**src/rtl/cdb_arbiter_pkg.sv**
```systemverilog
// Shared types for the common data bus writeback path.
package cdb_arbiter_pkg;

    localparam int FU_NUM = 4;
    localparam int ROB_W  = 4;
    localparam int PHYS_W = 6;
    localparam int DW     = 32;

    // Issue-queue entry handed to the functional units.
    typedef struct packed {
        logic [ROB_W-1:0]  rob_idx;
        logic [1:0]        epoch;
        logic [7:0]        opcode;
        logic [PHYS_W-1:0] ps1;
        logic [PHYS_W-1:0] ps2;
        logic [PHYS_W-1:0] pd;
    } rs_uop_t;

    // Result packet a functional unit puts on the CDB.
    typedef struct packed {
        logic [ROB_W-1:0]  rob_idx;
        logic [1:0]        epoch;
        logic              mispredict;
        logic [PHYS_W-1:0] pd;
        logic [DW-1:0]     data;
    } cdb_pkt_t;

endpackage

```
**src/rtl/cdb_arbiter_rr.sv**
```systemverilog
// Round-robin selector: first requester at or after ptr, scanning upward mod N.
module rr_arbiter
    import cdb_arbiter_pkg::*;
#(
    parameter int N     = FU_NUM,
    parameter int PTR_W = (N > 1) ? $clog2(N) : 1
) (
    input  logic [N-1:0]     req,
    input  logic [PTR_W-1:0] ptr,
    output logic [N-1:0]     gnt
);

    logic             found;
    logic [PTR_W-1:0] idx;

    // Rotate the scan start to ptr and take the first set request.
    always_comb begin
        gnt   = '0;
        found = 1'b0;
        idx   = '0;
        for (int k = 0; k < N; k++) begin
            idx = PTR_W'((int'(ptr) + k) % N);
            if (!found && req[idx]) begin
                gnt[idx] = 1'b1;
                found    = 1'b1;
            end
        end
    end

endmodule

```
**src/rtl/cdb_arbiter.sv**
```systemverilog
// CDB arbiter: one holding slot per FU, round-robin broadcast with backpressure.
module cdb_arbiter
    import cdb_arbiter_pkg::*;
#(
    parameter int FU_NUM = cdb_arbiter_pkg::FU_NUM,
    parameter int ROB_W  = cdb_arbiter_pkg::ROB_W,
    parameter int PHYS_W = cdb_arbiter_pkg::PHYS_W,
    parameter int DW     = cdb_arbiter_pkg::DW
) (
    input  logic                    clk,
    input  logic                    rst,
    input  logic [FU_NUM-1:0]       fu_valid,
    output logic [FU_NUM-1:0]       fu_ready,
    input  cdb_pkt_t [FU_NUM-1:0]   fu_result,
    output logic                    wb_valid,
    input  logic                    wb_ready,
    output logic [ROB_W-1:0]        wb_rob_idx,
    output logic [1:0]              wb_epoch,
    output logic                    wb_mispredict,
    output logic [PHYS_W-1:0]       wb_pd,
    output logic [DW-1:0]           wb_data,
    output logic [FU_NUM-1:0]       wb_grant,
    input  logic                    flush_valid,
    output logic [15:0]             stall_cnt
);

    localparam int PTR_W = (FU_NUM > 1) ? $clog2(FU_NUM) : 1;

    logic [FU_NUM-1:0]     slot_vld_q, slot_vld_d;
    cdb_pkt_t [FU_NUM-1:0] slot_pkt_q, slot_pkt_d;
    logic [PTR_W-1:0]      rr_ptr_q, rr_ptr_d;
    logic [15:0]           stall_cnt_q, stall_cnt_d;
    // A stalled grant is latched so a newly filled slot cannot preempt it.
    logic                  hold_q, hold_d;
    logic [FU_NUM-1:0]     hold_gnt_q, hold_gnt_d;

    logic [FU_NUM-1:0]     arb_gnt;
    logic [FU_NUM-1:0]     grant;
    logic                  fire;
    logic                  stall;
    cdb_pkt_t              sel_pkt;
    logic [PTR_W-1:0]      gnt_idx;

    rr_arbiter #(.N(FU_NUM), .PTR_W(PTR_W)) u_rr (
        .req (slot_vld_q),
        .ptr (rr_ptr_q),
        .gnt (arb_gnt)
    );

    // Broadcast mux, handshake and per-FU ready.
    always_comb begin
        grant    = hold_q ? hold_gnt_q : arb_gnt;
        wb_valid = (|slot_vld_q) && !flush_valid;
        fire     = wb_valid && wb_ready;
        stall    = wb_valid && !wb_ready;
        sel_pkt  = '0;
        gnt_idx  = '0;
        for (int i = 0; i < FU_NUM; i++) begin
            if (grant[i]) begin
                sel_pkt = slot_pkt_q[i];
                gnt_idx = PTR_W'(i);
            end
        end
        wb_grant      = wb_valid ? grant : '0;
        wb_rob_idx    = wb_valid ? sel_pkt.rob_idx : '0;
        wb_epoch      = wb_valid ? sel_pkt.epoch : '0;
        wb_mispredict = wb_valid ? sel_pkt.mispredict : 1'b0;
        wb_pd         = wb_valid ? sel_pkt.pd : '0;
        wb_data       = wb_valid ? sel_pkt.data : '0;
        fu_ready      = flush_valid ? '0 : (~slot_vld_q | (grant & {FU_NUM{fire}}));
        stall_cnt     = stall_cnt_q;
    end

    // Slot fill/drain, pointer advance, grant hold and stall counting.
    always_comb begin
        slot_vld_d = slot_vld_q;
        slot_pkt_d = slot_pkt_q;
        for (int i = 0; i < FU_NUM; i++) begin
            if (fu_valid[i] && fu_ready[i]) begin
                slot_vld_d[i] = 1'b1;
                slot_pkt_d[i] = fu_result[i];
            end else if (grant[i] && fire) begin
                slot_vld_d[i] = 1'b0;
            end
        end
        if (flush_valid) begin
            slot_vld_d = '0;
        end
        rr_ptr_d = rr_ptr_q;
        if (fire) begin
            rr_ptr_d = (gnt_idx == PTR_W'(FU_NUM - 1)) ? '0 : gnt_idx + 1'b1;
        end
        hold_d      = stall;
        hold_gnt_d  = grant;
        stall_cnt_d = (stall && (stall_cnt_q != 16'hFFFF)) ? stall_cnt_q + 16'd1 : stall_cnt_q;
    end

    // Control state with synchronous reset.
    always_ff @(posedge clk) begin
        if (rst) begin
            slot_vld_q  <= '0;
            rr_ptr_q    <= '0;
            stall_cnt_q <= '0;
            hold_q      <= 1'b0;
        end else begin
            slot_vld_q  <= slot_vld_d;
            rr_ptr_q    <= rr_ptr_d;
            stall_cnt_q <= stall_cnt_d;
            hold_q      <= hold_d;
        end
    end

    // Packet payloads are qualified by the valid bits and need no reset.
    always_ff @(posedge clk) begin
        slot_pkt_q <= slot_pkt_d;
        hold_gnt_q <= hold_gnt_d;
    end

endmodule

```
**config.mk**
```make
export PLATFORM = asap7
export DESIGN_NAME = cdb_arbiter
export DESIGN_NICKNAME = d
export VERILOG_FILES = /design/src/rtl/cdb_arbiter_pkg.sv /design/src/rtl/cdb_arbiter_rr.sv /design/src/rtl/cdb_arbiter.sv
export SDC_FILE = /design/constraint.sdc
export NUM_CORES = 1
export LEC_CHECK = 0
export ABC_AREA = 1
export BUFFER_PORTS_ARGS = -buffer_cell BUFx4_ASAP7_75t_R
export CAP_MARGIN = 20
export CORE_MARGIN = 1
export CORE_UTILIZATION = 52
export CORNER = TC
export CTS_CLUSTER_DIAMETER = 20
export DETAILED_ROUTE_END_ITERATION = 8
export PLACE_DENSITY = 0.87
export SYNTH_ARGS = -nofsm -noshare
export SYNTH_HDL_FRONTEND = slang
export SYNTH_SLANG_ARGS = --single-unit
```
**constraint.sdc**
```tcl
# times in ps, capacitances in fF
create_clock -name clk -period 375 [get_ports clk]
set_input_delay 37.5 -clock clk [delete_from_list [all_inputs] [get_ports clk]]
set_output_delay 37.5 -clock clk [all_outputs]
set_load 1 [all_outputs]
```
==> impl_metrics.py, run 1 <==
metrics = {
    "status": {
        "status": "complete, but fails checks",
        "violations": "setup timing",
    },
    "sta": {
        "skew_ps": 6.29,
        "period_share": 1.44,
        "worst_slew_pin_slew_ps": 153,
        "setup_viol": 238,
        "fmax_mhz": 1850,
        "holdWs_ps": 4.45,
        "setup_slack_ps": -166,
        "final_max_slew_viol_count": 0,
        "slew_headroom": 0.522,
        "final_hold_viol_count": 0,
        "finalCriticalPeriod_ps": 541,
        "rsz0062_at_grt": "true",
    },
    "synthesis": {
        "syn_nets": 1689,
        "synth_top_area_share": 0.310,
        "avgSynthCellArea_um2": 0.130,
        "yosysWarnings": 1,
        "synth.distinct_cells": 27,
        "synth_area_um2": 195,
        "synth_xor_area_frac": 0.00247,
        "yosys.area_share.simple": 0.328,
        "synth_area_leader_cell": "DFFHQNx1",
        "synth_fa_ha_area_frac": 0,
        "ys_ff_latch": 207,
        "synth_common_cells": "224 x INVx1, 209 x OAI21x1, 207 x DFFHQNx1, 181 x NAND3x1, 174 x NAND2x1",
        "yosysSeqAreaShare": 0.310,
        "synth-compound-area-share": 0.250,
        "yosys-top-cells-area": "DFFHQNx1 31%, NAND3x1 15%, OAI21x1 13%",
        "synth_comb_area_leader": "simple AND/OR/NAND/NOR gates",
        "netlist_instances": 1501,
        "synth_most_common_cell": "INVx1",
        "synthFlopType": "DFFHQNx1",
        "synthArstFlopShare": 0,
    },
    "final_layout": {
        "finalNetCount": 2395,
        "drive_gt1_frac": 0.458,
        "antenna-diode-count": 0,
        "area_delta_synth_final_pct": 36.9,
        "final_cells": 2363,
        "postLayoutCellArea_um2": 267,
    },
    "drt": {
        "drc": 0,
        "vias": 16500,
        "postRouteAntennaNets": 0,
        "drt_iter0_drc": 201,
        "routedWlPerCell_um": 2.39,
        "wl_m2_um": 1680,
        "drt_pre_antenna_iters": 4,
        "wl_m3_um": 3000,
        "dr_wl_m4_um": 656,
        "wl_um": 5650,
        "viasPerCell": 6.98,
    },
    "floorplanning": {
        "initial_utilization": 0.527,
        "dieArea_um2": 456,
        "io_pins": 258,
        "die_x_um": 21.4,
        "coreArea_um2": 370,
        "num_rows": 71,
        "die_h_um": 21.4,
    },
    "placement": {
        "dp.cells": 1927,
        "io_buffers": 257,
        "pre_cts_ws_ps": -56.1,
        "dpl-instance-area_um2": 230,
        "gp_congestion": 0.586,
        "dpl.hpwl_um": 3640,
    },
    "global_route": {
        "grt_max_degree": 46,
        "gr-usage-all-layers": 0.147,
        "overflow": 0,
        "grt_pass1_vias": 16300,
        "grt_pass1_wl_um": 8550,
    },
    "pwr": {
        "p_sw_uw": 763,
        "vdd_drop_max_uv": 4420,
        "finalPower_mw": 2.25,
        "sw_frac_of_total": 0.340,
        "comb_power_share": 0.388,
        "internal_power_mw": 1.48,
        "sequentialPowerShare": 0.368,
        "clock_power_share": 0.244,
        "p_per_area_nw_per_um2": 8430,
        "p_leak_nw": 238,
    },
    "min_path": {
        "min_path_type": "in2reg",
        "whs_path_depth": 5,
        "hold_end": "slot_pkt_q[55]",
        "hp-start": "fu_result[55]",
    },
    "clock_network": {
        "cts_tree": "done",
        "clock_latency_ps": 100,
        "cts_buffer_depth": 3,
        "cts.htree.levels": 1,
        "clock_sinks": 207,
        "clkTransAtPathRegs_ps": 15,
        "numCtsBuffers": 26,
        "cts-root-buf": "BUFx4",
    },
    "critical_path": {
        "rrSetupSlack_ps": -74,
        "arrival_ps": 504,
        "cp.required_ps": 338,
        "rr_endpoint": "slot_pkt_q[147]",
        "critical_path_buf_inv_count": 5,
        "end_kind": "output pin",
        "critPathMaxStageDelay_ps": 58,
        "worst_path_max_delay_cell": "DFFHQNx1",
        "ff2ff_path_depth": 18,
        "worstPathMaxFanout": 25,
        "r2r-start": "rr_ptr_q[0]",
        "path_cells": "BUFx6f > BUFx6f > OAI21x1 > NOR2x1 > NOR2x2 > NAND2x2 > NOR2x2 > NAND2x1 > BUFx3 > AOI21x1 > BUFx10 > NAND2x1 > OA21x2 > AOI21x1 > BUFx4",
        "cp-start-kind": "flop",
        "path_delay_family": "buffers and inverters",
        "crit_type": "reg2out",
    },
    "flow_run": {
        "maxCapViolCount": 0,
    },
}
-- cell type report --
cell class                      count  area [um^2]
Inverter                          233         10.4
Multi-Input combinational cell    952          113
Timing Repair Buffer              787         72.2
Fill cell                        1425          103
Sequential cell                   207         60.4
Tap cell                          142         4.14
Clock buffer                       42         6.25
-- cell usage in the layout (no fill, tap or decap), drive strengths merged, types with 37 or more instances in the layout --
cell type and n:
AO21 54, AOI21 111, BUF 829, DFFHQN 207, INV 233, NAND2 262, NAND3 181, NOR2 37
OA21 57, OAI21 209
-- worst min-delay path, cell delays in order --
cell and delay (ps):
BUFx2 15, BUFx4 24, BUFx2 19, NAND3x1 15, NAND2x1 8
-- sequential cells by signal, indices dropped and copies added, names as in the netlist --
name and flops:
rr_ptr_q 2, hold_gnt_q 4, slot_pkt_q 180, stall_cnt 16, hold_q 1, slot_vld_q 4
-- layer usage --
metal / track usage / share of wire
M3: 0.338 / 0.53
M4: 0.0373 / 0.12
M5: 0.0500 / 0.054
M6: 0 / 0
M2: 0.285 / 0.30
M7: 0 / 0
-- power by group through the flow --
stage	sequential, mW	clock, mW	combinational, mW
finish	0.828	0.548	0.872
CTS	0.826	0.543	0.840
detailed placement	0.845	0	0.758
global route	0.831	0.567	0.900
floorplan	0.839	0	0.570
global placement	0.844	0	0.749
-- worst max-delay path by stage --
| stage | cells past startpoint | slack [ps] | from | to |
|---|---|---|---|---|
| after floorplan | 14 | -38 | rr_ptr_q[0] | wb_data[0] |
| after detailed placement | 16 | -56 | rr_ptr_q[0] | slot_pkt_q[113] |
| final | 15 | -166 | rr_ptr_q[0] | wb_data[9] |
| after CTS | 15 | -155 | rr_ptr_q[0] | wb_data[19] |
| after global placement | 15 | -52 | rr_ptr_q[0] | slot_pkt_q[71] |
| after global routing | 15 | -180 | rr_ptr_q[0] | wb_data[11] |
-- per-stage QoR --
stage	utilization	TNS [ps]
2_1_floorplan	-	-4816
3_3_place_gp	0.621	-9269
3_5_place_dp	0.621	-10208
4_1_cts	0.717	-14570
5_1_grt	0.722	-20028
6_report	0.722	-17419
-- timing repair --
| action | CTS | global route |
|---|---|---|
| gates cloned | 0 | 2 |
| hold buffers | 372 | 7 |
| setup buffers | 5 | 8 |
| endpoints found under the setup margin | 237 | 241 |
| hold endpoints to repair | 190 | 7 |
| pin swaps | 5 | 2 |
| resized for setup | 30 | 9 |
-- logic make-up (layout without fill, tap and decap cells) --
group	Yosys count	after routing
compound gates	436	436
xor+xnor	3	3
buf+inv	342	1062
flops	207	207
simple gates	513	513
Note: power is estimated with default switching activity, not from simulation.
==> run 2: changes to the inputs <==
- ABC_AREA: 1 -> default
- CORE_UTILIZATION: 52 -> 50
- PLACE_DENSITY: 0.87 -> 0.86
==> run 2 against run 1 <==
  * The flow still finishes with violations (setup timing)
  * Wire length down 10%
  * Clock power up 1%
  * First-iteration DRC count up 92%
  * Global-route usage up 0.17 points
  * Worst setup slack better by 55 ps
  * Non-clock buffer count down 23
  * Critical path type unchanged
==> impl_metrics.py, run 2 <==
metrics = {
    "status": {
        "status": "complete, but fails checks",
        "violations": "setup timing",
    },
    "sta": {
        "finalSetupTns_ps": -5043,
        "rsz0062_at_grt": "true",
        "setup_slack_ps": -111,
        "final_hold_viol_count": 0,
        "fmax_mhz": 2060,
        "worst_slew_pin_slew_ps": 247,
        "setup_viol": 58,
        "period_share": 1.30,
        "skew_ps": 8.29,
        "final_max_slew_viol_count": 0,
        "slew_headroom": 0.227,
        "finalCriticalPeriod_ps": 486,
    },
    "placement": {
        "dpl.hpwl_um": 2760,
        "dp.cells": 1393,
        "gp_congestion": 0.585,
        "io_buffers": 257,
    },
    "final_layout": {
        "most-common-layout-cells": "431 x BUFx2, 209 x BUFx4, 204 x DFFHQNx1",
        "area_delta_synth_final_pct": 47.5,
        "antenna-diode-count": 0,
        "drive_gt1_frac": 0.594,
        "finalNetCount": 1939,
        "largest_register": "slot_pkt_q",
        "final_cells": 1895,
        "layout_commonest_cell": "BUFx2",
        "largest_register_ffs": 180,
    },
    "min_path": {
        "min_path_type": "in2reg",
    },
    "drt": {
        "drc": 0,
        "vias": 14300,
        "viasPerCell": 7.53,
        "drt_pre_antenna_iters": 4,
        "wl_um": 5060,
        "postRouteAntennaNets": 0,
        "routedWlPerCell_um": 2.67,
        "drt_iter0_drc": 386,
    },
    "pwr": {
        "finalPower_mw": 1.95,
        "comb_power_share": 0.273,
        "sw_frac_of_total": 0.279,
        "sequentialPowerShare": 0.443,
        "clock_power_share": 0.285,
        "vdd_drop_max_uv": 3800,
        "p_leak_nw": 207,
        "p_per_area_nw_per_um2": 8840,
        "internal_power_mw": 1.41,
        "p_sw_uw": 545,
    },
    "synthesis": {
        "yosys-top-cells-area": "DFFHQNx1 40%, AOI21x1 7.1%, AO211x2 7.0%",
        "netlist_instances": 1062,
        "synth.distinct_cells": 30,
        "yosysWarnings": 1,
        "syn_nets": 1250,
        "synth_top_area_share": 0.403,
        "ys_ff_latch": 207,
        "yosysSeqAreaShare": 0.403,
        "avgSynthCellArea_um2": 0.141,
        "synth_area_leader_cell": "DFFHQNx1",
        "synth_common_cells": "207 x DFFHQNx1, 103 x OR3x1, 99 x OA21x2, 95 x AO21x1, 91 x AOI21x1",
        "synthFlopType": "DFFHQNx1",
        "synth_most_common_cell": "DFFHQNx1",
        "synth_area_um2": 150,
        "synthArstFlopShare": 0,
    },
    "floorplanning": {
        "num_rows": 63,
        "io_pins": 258,
        "initial_utilization": 0.510,
        "die_h_um": 19.3,
        "die_x_um": 19.3,
        "dieArea_um2": 373,
        "coreArea_um2": 294,
    },
    "critical_path": {
        "critPathMaxStageDelay_ps": 68,
        "crit_type": "reg2out",
        "cp-start-kind": "flop",
        "path_delay_family": "compound AO/OA/AOI/OAI gates",
        "worst_path_max_delay_cell": "DFFHQNx1",
        "end_kind": "output pin",
        "critical_path_buf_inv_count": 3,
        "path_cells": "BUFx3 > NOR2x1 > OA211x2 > OA31x2 > AO21x2 > BUFx6f > OR3x1 > AOI221x1 > BUFx4f",
        "arrival_ps": 448,
        "cp.required_ps": 338,
        "worstPathMaxFanout": 8,
    },
    "clock_network": {
        "clock_latency_ps": 98,
        "cts_buffer_depth": 3,
        "cts.htree.levels": 1,
        "clkTransAtPathRegs_ps": 17,
        "cts-root-buf": "BUFx4",
        "clock_sinks": 207,
        "cts_tree": "done",
        "numCtsBuffers": 25,
    },
    "global_route": {
        "grt_max_degree": 55,
        "grt_pass1_wl_um": 6960,
        "overflow": 0,
        "grt_pass1_vias": 12900,
        "gr-usage-all-layers": 0.149,
    },
    "flow_run": {
        "maxCapViolCount": 0,
    },
}
==> run 2: changes by cell type after synthesis, moves of 14 or more <==
cell	delta
NAND3x1	-180
AO211x2	+45
OAI21x1	-204
AOI221x1	+45
OA21x2	+42
AOI21x1	-20
BUFx2	+14
NAND2x1	-107
NAND2x2	-88
INVx1	-147
OR3x1	+103
NOR2x1	-28
OA211x2	+50
AO21x1	+41
==> run 2: through the flow <==
| step | utilization | cell area (um^2) | setup WS (ps) | hold WS, ps |
|---|---|---|---|---|
| after floorplan | - | 150 | 39.0 | 32.2 |
| after global placement | 0.601 | 177 | 3.17 | 55.8 |
| after detailed placement | 0.601 | 177 | -4.47 | 56.6 |
| after CTS | 0.714 | 210 | -99.1 | -20.4 |
| after global routing | 0.752 | 221 | -120 | -0.787 |
| final | 0.752 | 221 | -111 | 3.91 |
==> run 2: final timing paths <==
path	startpoint	end	slack, ps	depth (start not counted)
setup / recovery	slot_vld_q[1]	wb_data[10]	-111	9
hold / removal	fu_result[69]	slot_pkt_q[69]	4	4
setup reg to reg	slot_vld_q[3]	slot_pkt_q[157]	-8	9
hold reg to reg	slot_pkt_q[80]	slot_pkt_q[80]	67	2
==> run 2: layer usage <==
| metal | global-route usage | wire, um | vias up |
|---|---|---|---|
| M1 | - | - | 5190 |
| M2 | 0.313 | 1560 | 7479 |
| M3 | 0.326 | 2610 | 1330 |
| M4 | 0.0351 | 613 | 269 |
| M5 | 0.0481 | 280 | 4 |
| M6 | 0 | 0 | 2 |
| M7 | 0 | 2 | - |
==> run 2: cell type report <==
type | instances | area [um^2]
timing repair buffer | 764 | 68.8
sequential | 207 | 60.4
multi-input combinational | 674 | 78.0
clock buffer | 45 | 6.40
fill | 1057 | 72.9
tap | 126 | 3.67
inverter | 79 | 3.67
==> run 2: cells by family after synthesis <==
logic type             count (synthesis)  share of synthesized area
buffers and inverters                181                     0.0805
AO/OA/AOI/OAI                        432                      0.370
AND/OR/NAND/NOR                      241                      0.145
XOR/XNOR                               1                    0.00107
flip-flops                           207                      0.403
==> run 2: worst min-delay path, delay by kind of cell <==
family | cells | cell delay, ps
buf+inv | 3 | 57
compound gates | 1 | 20
==> run 2: power groups by stage <==
stage | logic [mW] | clock network, mW | registers (mW)
finish | 0.533 | 0.556 | 0.865
global placement | 0.398 | 0 | 0.879
detailed placement | 0.402 | 0 | 0.880
global route | 0.549 | 0.571 | 0.868
floorplan | 0.299 | 0 | 0.868
CTS | 0.483 | 0.547 | 0.860
==> run 2: timing repair <==
item / in CTS / in global routing
endpoints found under the hold margin: 185 / 87
gates resized for setup: 117 / 27
setup endpoints to repair: 53 / 70
hold buffers: 295 / 127
gates cloned: 10 / 0
setup buffers: 17 / 8
pin swaps: 90 / 29
==> run 3: changes to the inputs <==
- PLACE_DENSITY: 0.86 -> 0.78
==> run 3 against run 2 <==
  * The flow still finishes with violations (setup timing)
  * Die area is the same
  * Cell count up 2.3%
  * Critical path depth grew 1
  * Clock power up 3%
  * Utilization rose by 1.3 points
  * Via count is 1.7% higher
  * Clock-buffer cell count unchanged
  * Non-clock buffer count increased by 43
  * Combinational power grew 3%
  * Sequential power barely moved
  * Worst hold slack barely moved
==> impl_metrics.py, run 3 (synthesis gave the netlist of run 2 again) <==
metrics = {
    "clock_network": {
        "clkTransAtPathRegs_ps": 16,
        "numCtsBuffers": 26,
        "cts.htree.levels": 1,
        "cts_tree": "done",
        "cts_buffer_depth": 3,
        "clock_sinks": 207,
        "clock_latency_ps": 100,
        "cts-root-buf": "BUFx4",
    },
    "critical_path": {
        "cp.required_ps": 338,
        "arrival_ps": 442,
        "crit_type": "reg2out",
        "cp-start-kind": "flop",
        "worstPathMaxFanout": 11,
        "end_kind": "output pin",
        "crit_top_cell": "BUFx3",
        "path_cells": "BUFx3 > BUFx3 > NAND2x2 > OR4x1 > NAND3x1 > OAI21x1 > BUFx6f > OR3x1 > AOI221x1 > BUFx4f",
        "critPathMaxStageDelay_ps": 61,
        "worst_path_max_delay_cell": "DFFHQNx1",
    },
    "final_layout": {
        "layout_commonest_cell": "BUFx2",
        "largest_register": "slot_pkt_q",
        "most-common-layout-cells": "473 x BUFx2, 214 x BUFx4, 206 x DFFHQNx1",
        "fill_cells": 1139,
        "utilization": 0.765,
        "antenna-diode-count": 0,
        "postLayoutCellArea_um2": 225,
        "finalNetCount": 1984,
        "regArea_um2": 60.4,
        "multi_input_area_um2": 78.4,
        "largest_register_ffs": 180,
        "drive_gt1_frac": 0.604,
        "area_delta_synth_final_pct": 50.0,
    },
    "flow_run": {
        "maxCapViolCount": 0,
    },
    "sta": {
        "slew_headroom": 0.278,
        "setup_slack_ps": -105,
        "worst_slew_pin_slew_ps": 231,
        "final_hold_viol_count": 0,
        "finalSetupTns_ps": -5345,
        "setup_viol": 100,
        "rsz0062_at_grt": "true",
        "fmax_mhz": 2080,
        "skew_ps": 7.50,
        "finalCriticalPeriod_ps": 480,
        "final_max_slew_viol_count": 0,
        "holdWs_ps": 3.89,
        "period_share": 1.28,
    },
    "drt": {
        "wl_m2_um": 1570,
        "routedWlPerCell_um": 2.66,
        "postRouteAntennaNets": 0,
        "viasPerCell": 7.49,
        "drt_pre_antenna_iters": 6,
        "dr_wl_m4_um": 684,
        "drc": 0,
        "vias": 14500,
        "wl_m3_um": 2630,
        "drt_iter0_drc": 238,
        "wl_um": 5150,
    },
    "global_route": {
        "overflow": 0,
        "grt_pass1_wl_um": 6770,
        "gr-usage-all-layers": 0.144,
        "grt_pass1_vias": 12700,
        "grt_max_degree": 47,
    },
    "status": {
        "status": "complete, but fails checks",
        "violations": "setup timing",
    },
    "pwr": {
        "vdd_drop_max_uv": 3920,
        "p_per_area_nw_per_um2": 8830,
        "p_leak_nw": 210,
    },
    "placement": {
        "gp_congestion": 0.579,
        "io_buffers": 257,
        "dpl.hpwl_um": 2800,
        "dpl-instance-area_um2": 177,
    },
    "floorplanning": {
        "num_rows": 63,
        "die_h_um": 19.3,
        "die_x_um": 19.3,
        "coreArea_um2": 294,
        "io_pins": 258,
        "initial_utilization": 0.510,
        "dieArea_um2": 373,
    },
    "min_path": {
        "min_path_type": "in2reg",
    },
}
==> run 3: cell count changes in the layout (fill, tap and decap cells not counted), sizes merged <==
cell  change
AND2      +1
BUF      +43
==> run 3: final timing paths <==
| path | from | to | slack, ps | cells past startpoint |
|---|---|---|---|---|
| worst min-delay path | fu_result[93] | slot_pkt_q[93] | 4 | 4 |
| worst max-delay path | slot_vld_q[3] | wb_data[28] | -105 | 10 |
| worst min register to register | slot_pkt_q[93] | slot_pkt_q[93] | 67 | 2 |
| worst max register to register | slot_vld_q[3] | slot_pkt_q[156] | -27 | 10 |
==> run 3: repair_timing <==
action                     CTS  global route
gates resized for setup     98            34
setup endpoints to repair   52            61
pin swaps                   57            26
gates cloned                11             3
setup buffers               15             6
hold endpoints to repair   185           126
hold buffers               294           173
==> run 3: report_power, final <==
part / total (mW) / internal, mW / leakage (nW) / switching, mW
Clock: 0.572 / 0.328 / 8.82 / 0.244
Combinational: 0.548 / 0.321 / 154 / 0.227
Sequential: 0.865 / 0.790 / 47.2 / 0.0756
Total: 1.99 / 1.44 / 210 / 0.547
==> run 3: through the flow <==
step           cells  total power, mW  setup WS [ps]
6_report        1939             1.99           -105
5_1_grt         1939             2.02           -118
4_1_cts         1758             1.92          -92.8
3_5_place_dp    1393             1.28           9.73
3_3_place_gp    1393             1.28           11.5
2_1_floorplan   1062             1.17           39.0
==> run 3: layout make-up <==
class | instances | share of cell area
Inverter | 79 | 0.0163
Timing Repair Buffer | 807 | 0.320
Clock buffer | 45 | 0.0298
Tap cell | 126 | 0.0163
Sequential cell | 207 | 0.269
Multi-Input combinational cell | 675 | 0.349
==> run 3: layer usage <==
metal	up-vias	GRT usage	part of all wire
M2	7685	0.307	0.30
M5	2	0.0373	0.052
M1	5280	-	-
M3	1298	0.314	0.51
M6	2	0	0.00019
M7	-	0	0.00058
M4	256	0.0420	0.13
==> run 3: worst max-delay path, delay by kind of cell, from the launching register on <==
family	cells	cell delay, ps
flops	1	61
compound gates	2	56
buf+inv	4	111
simple gates	4	110
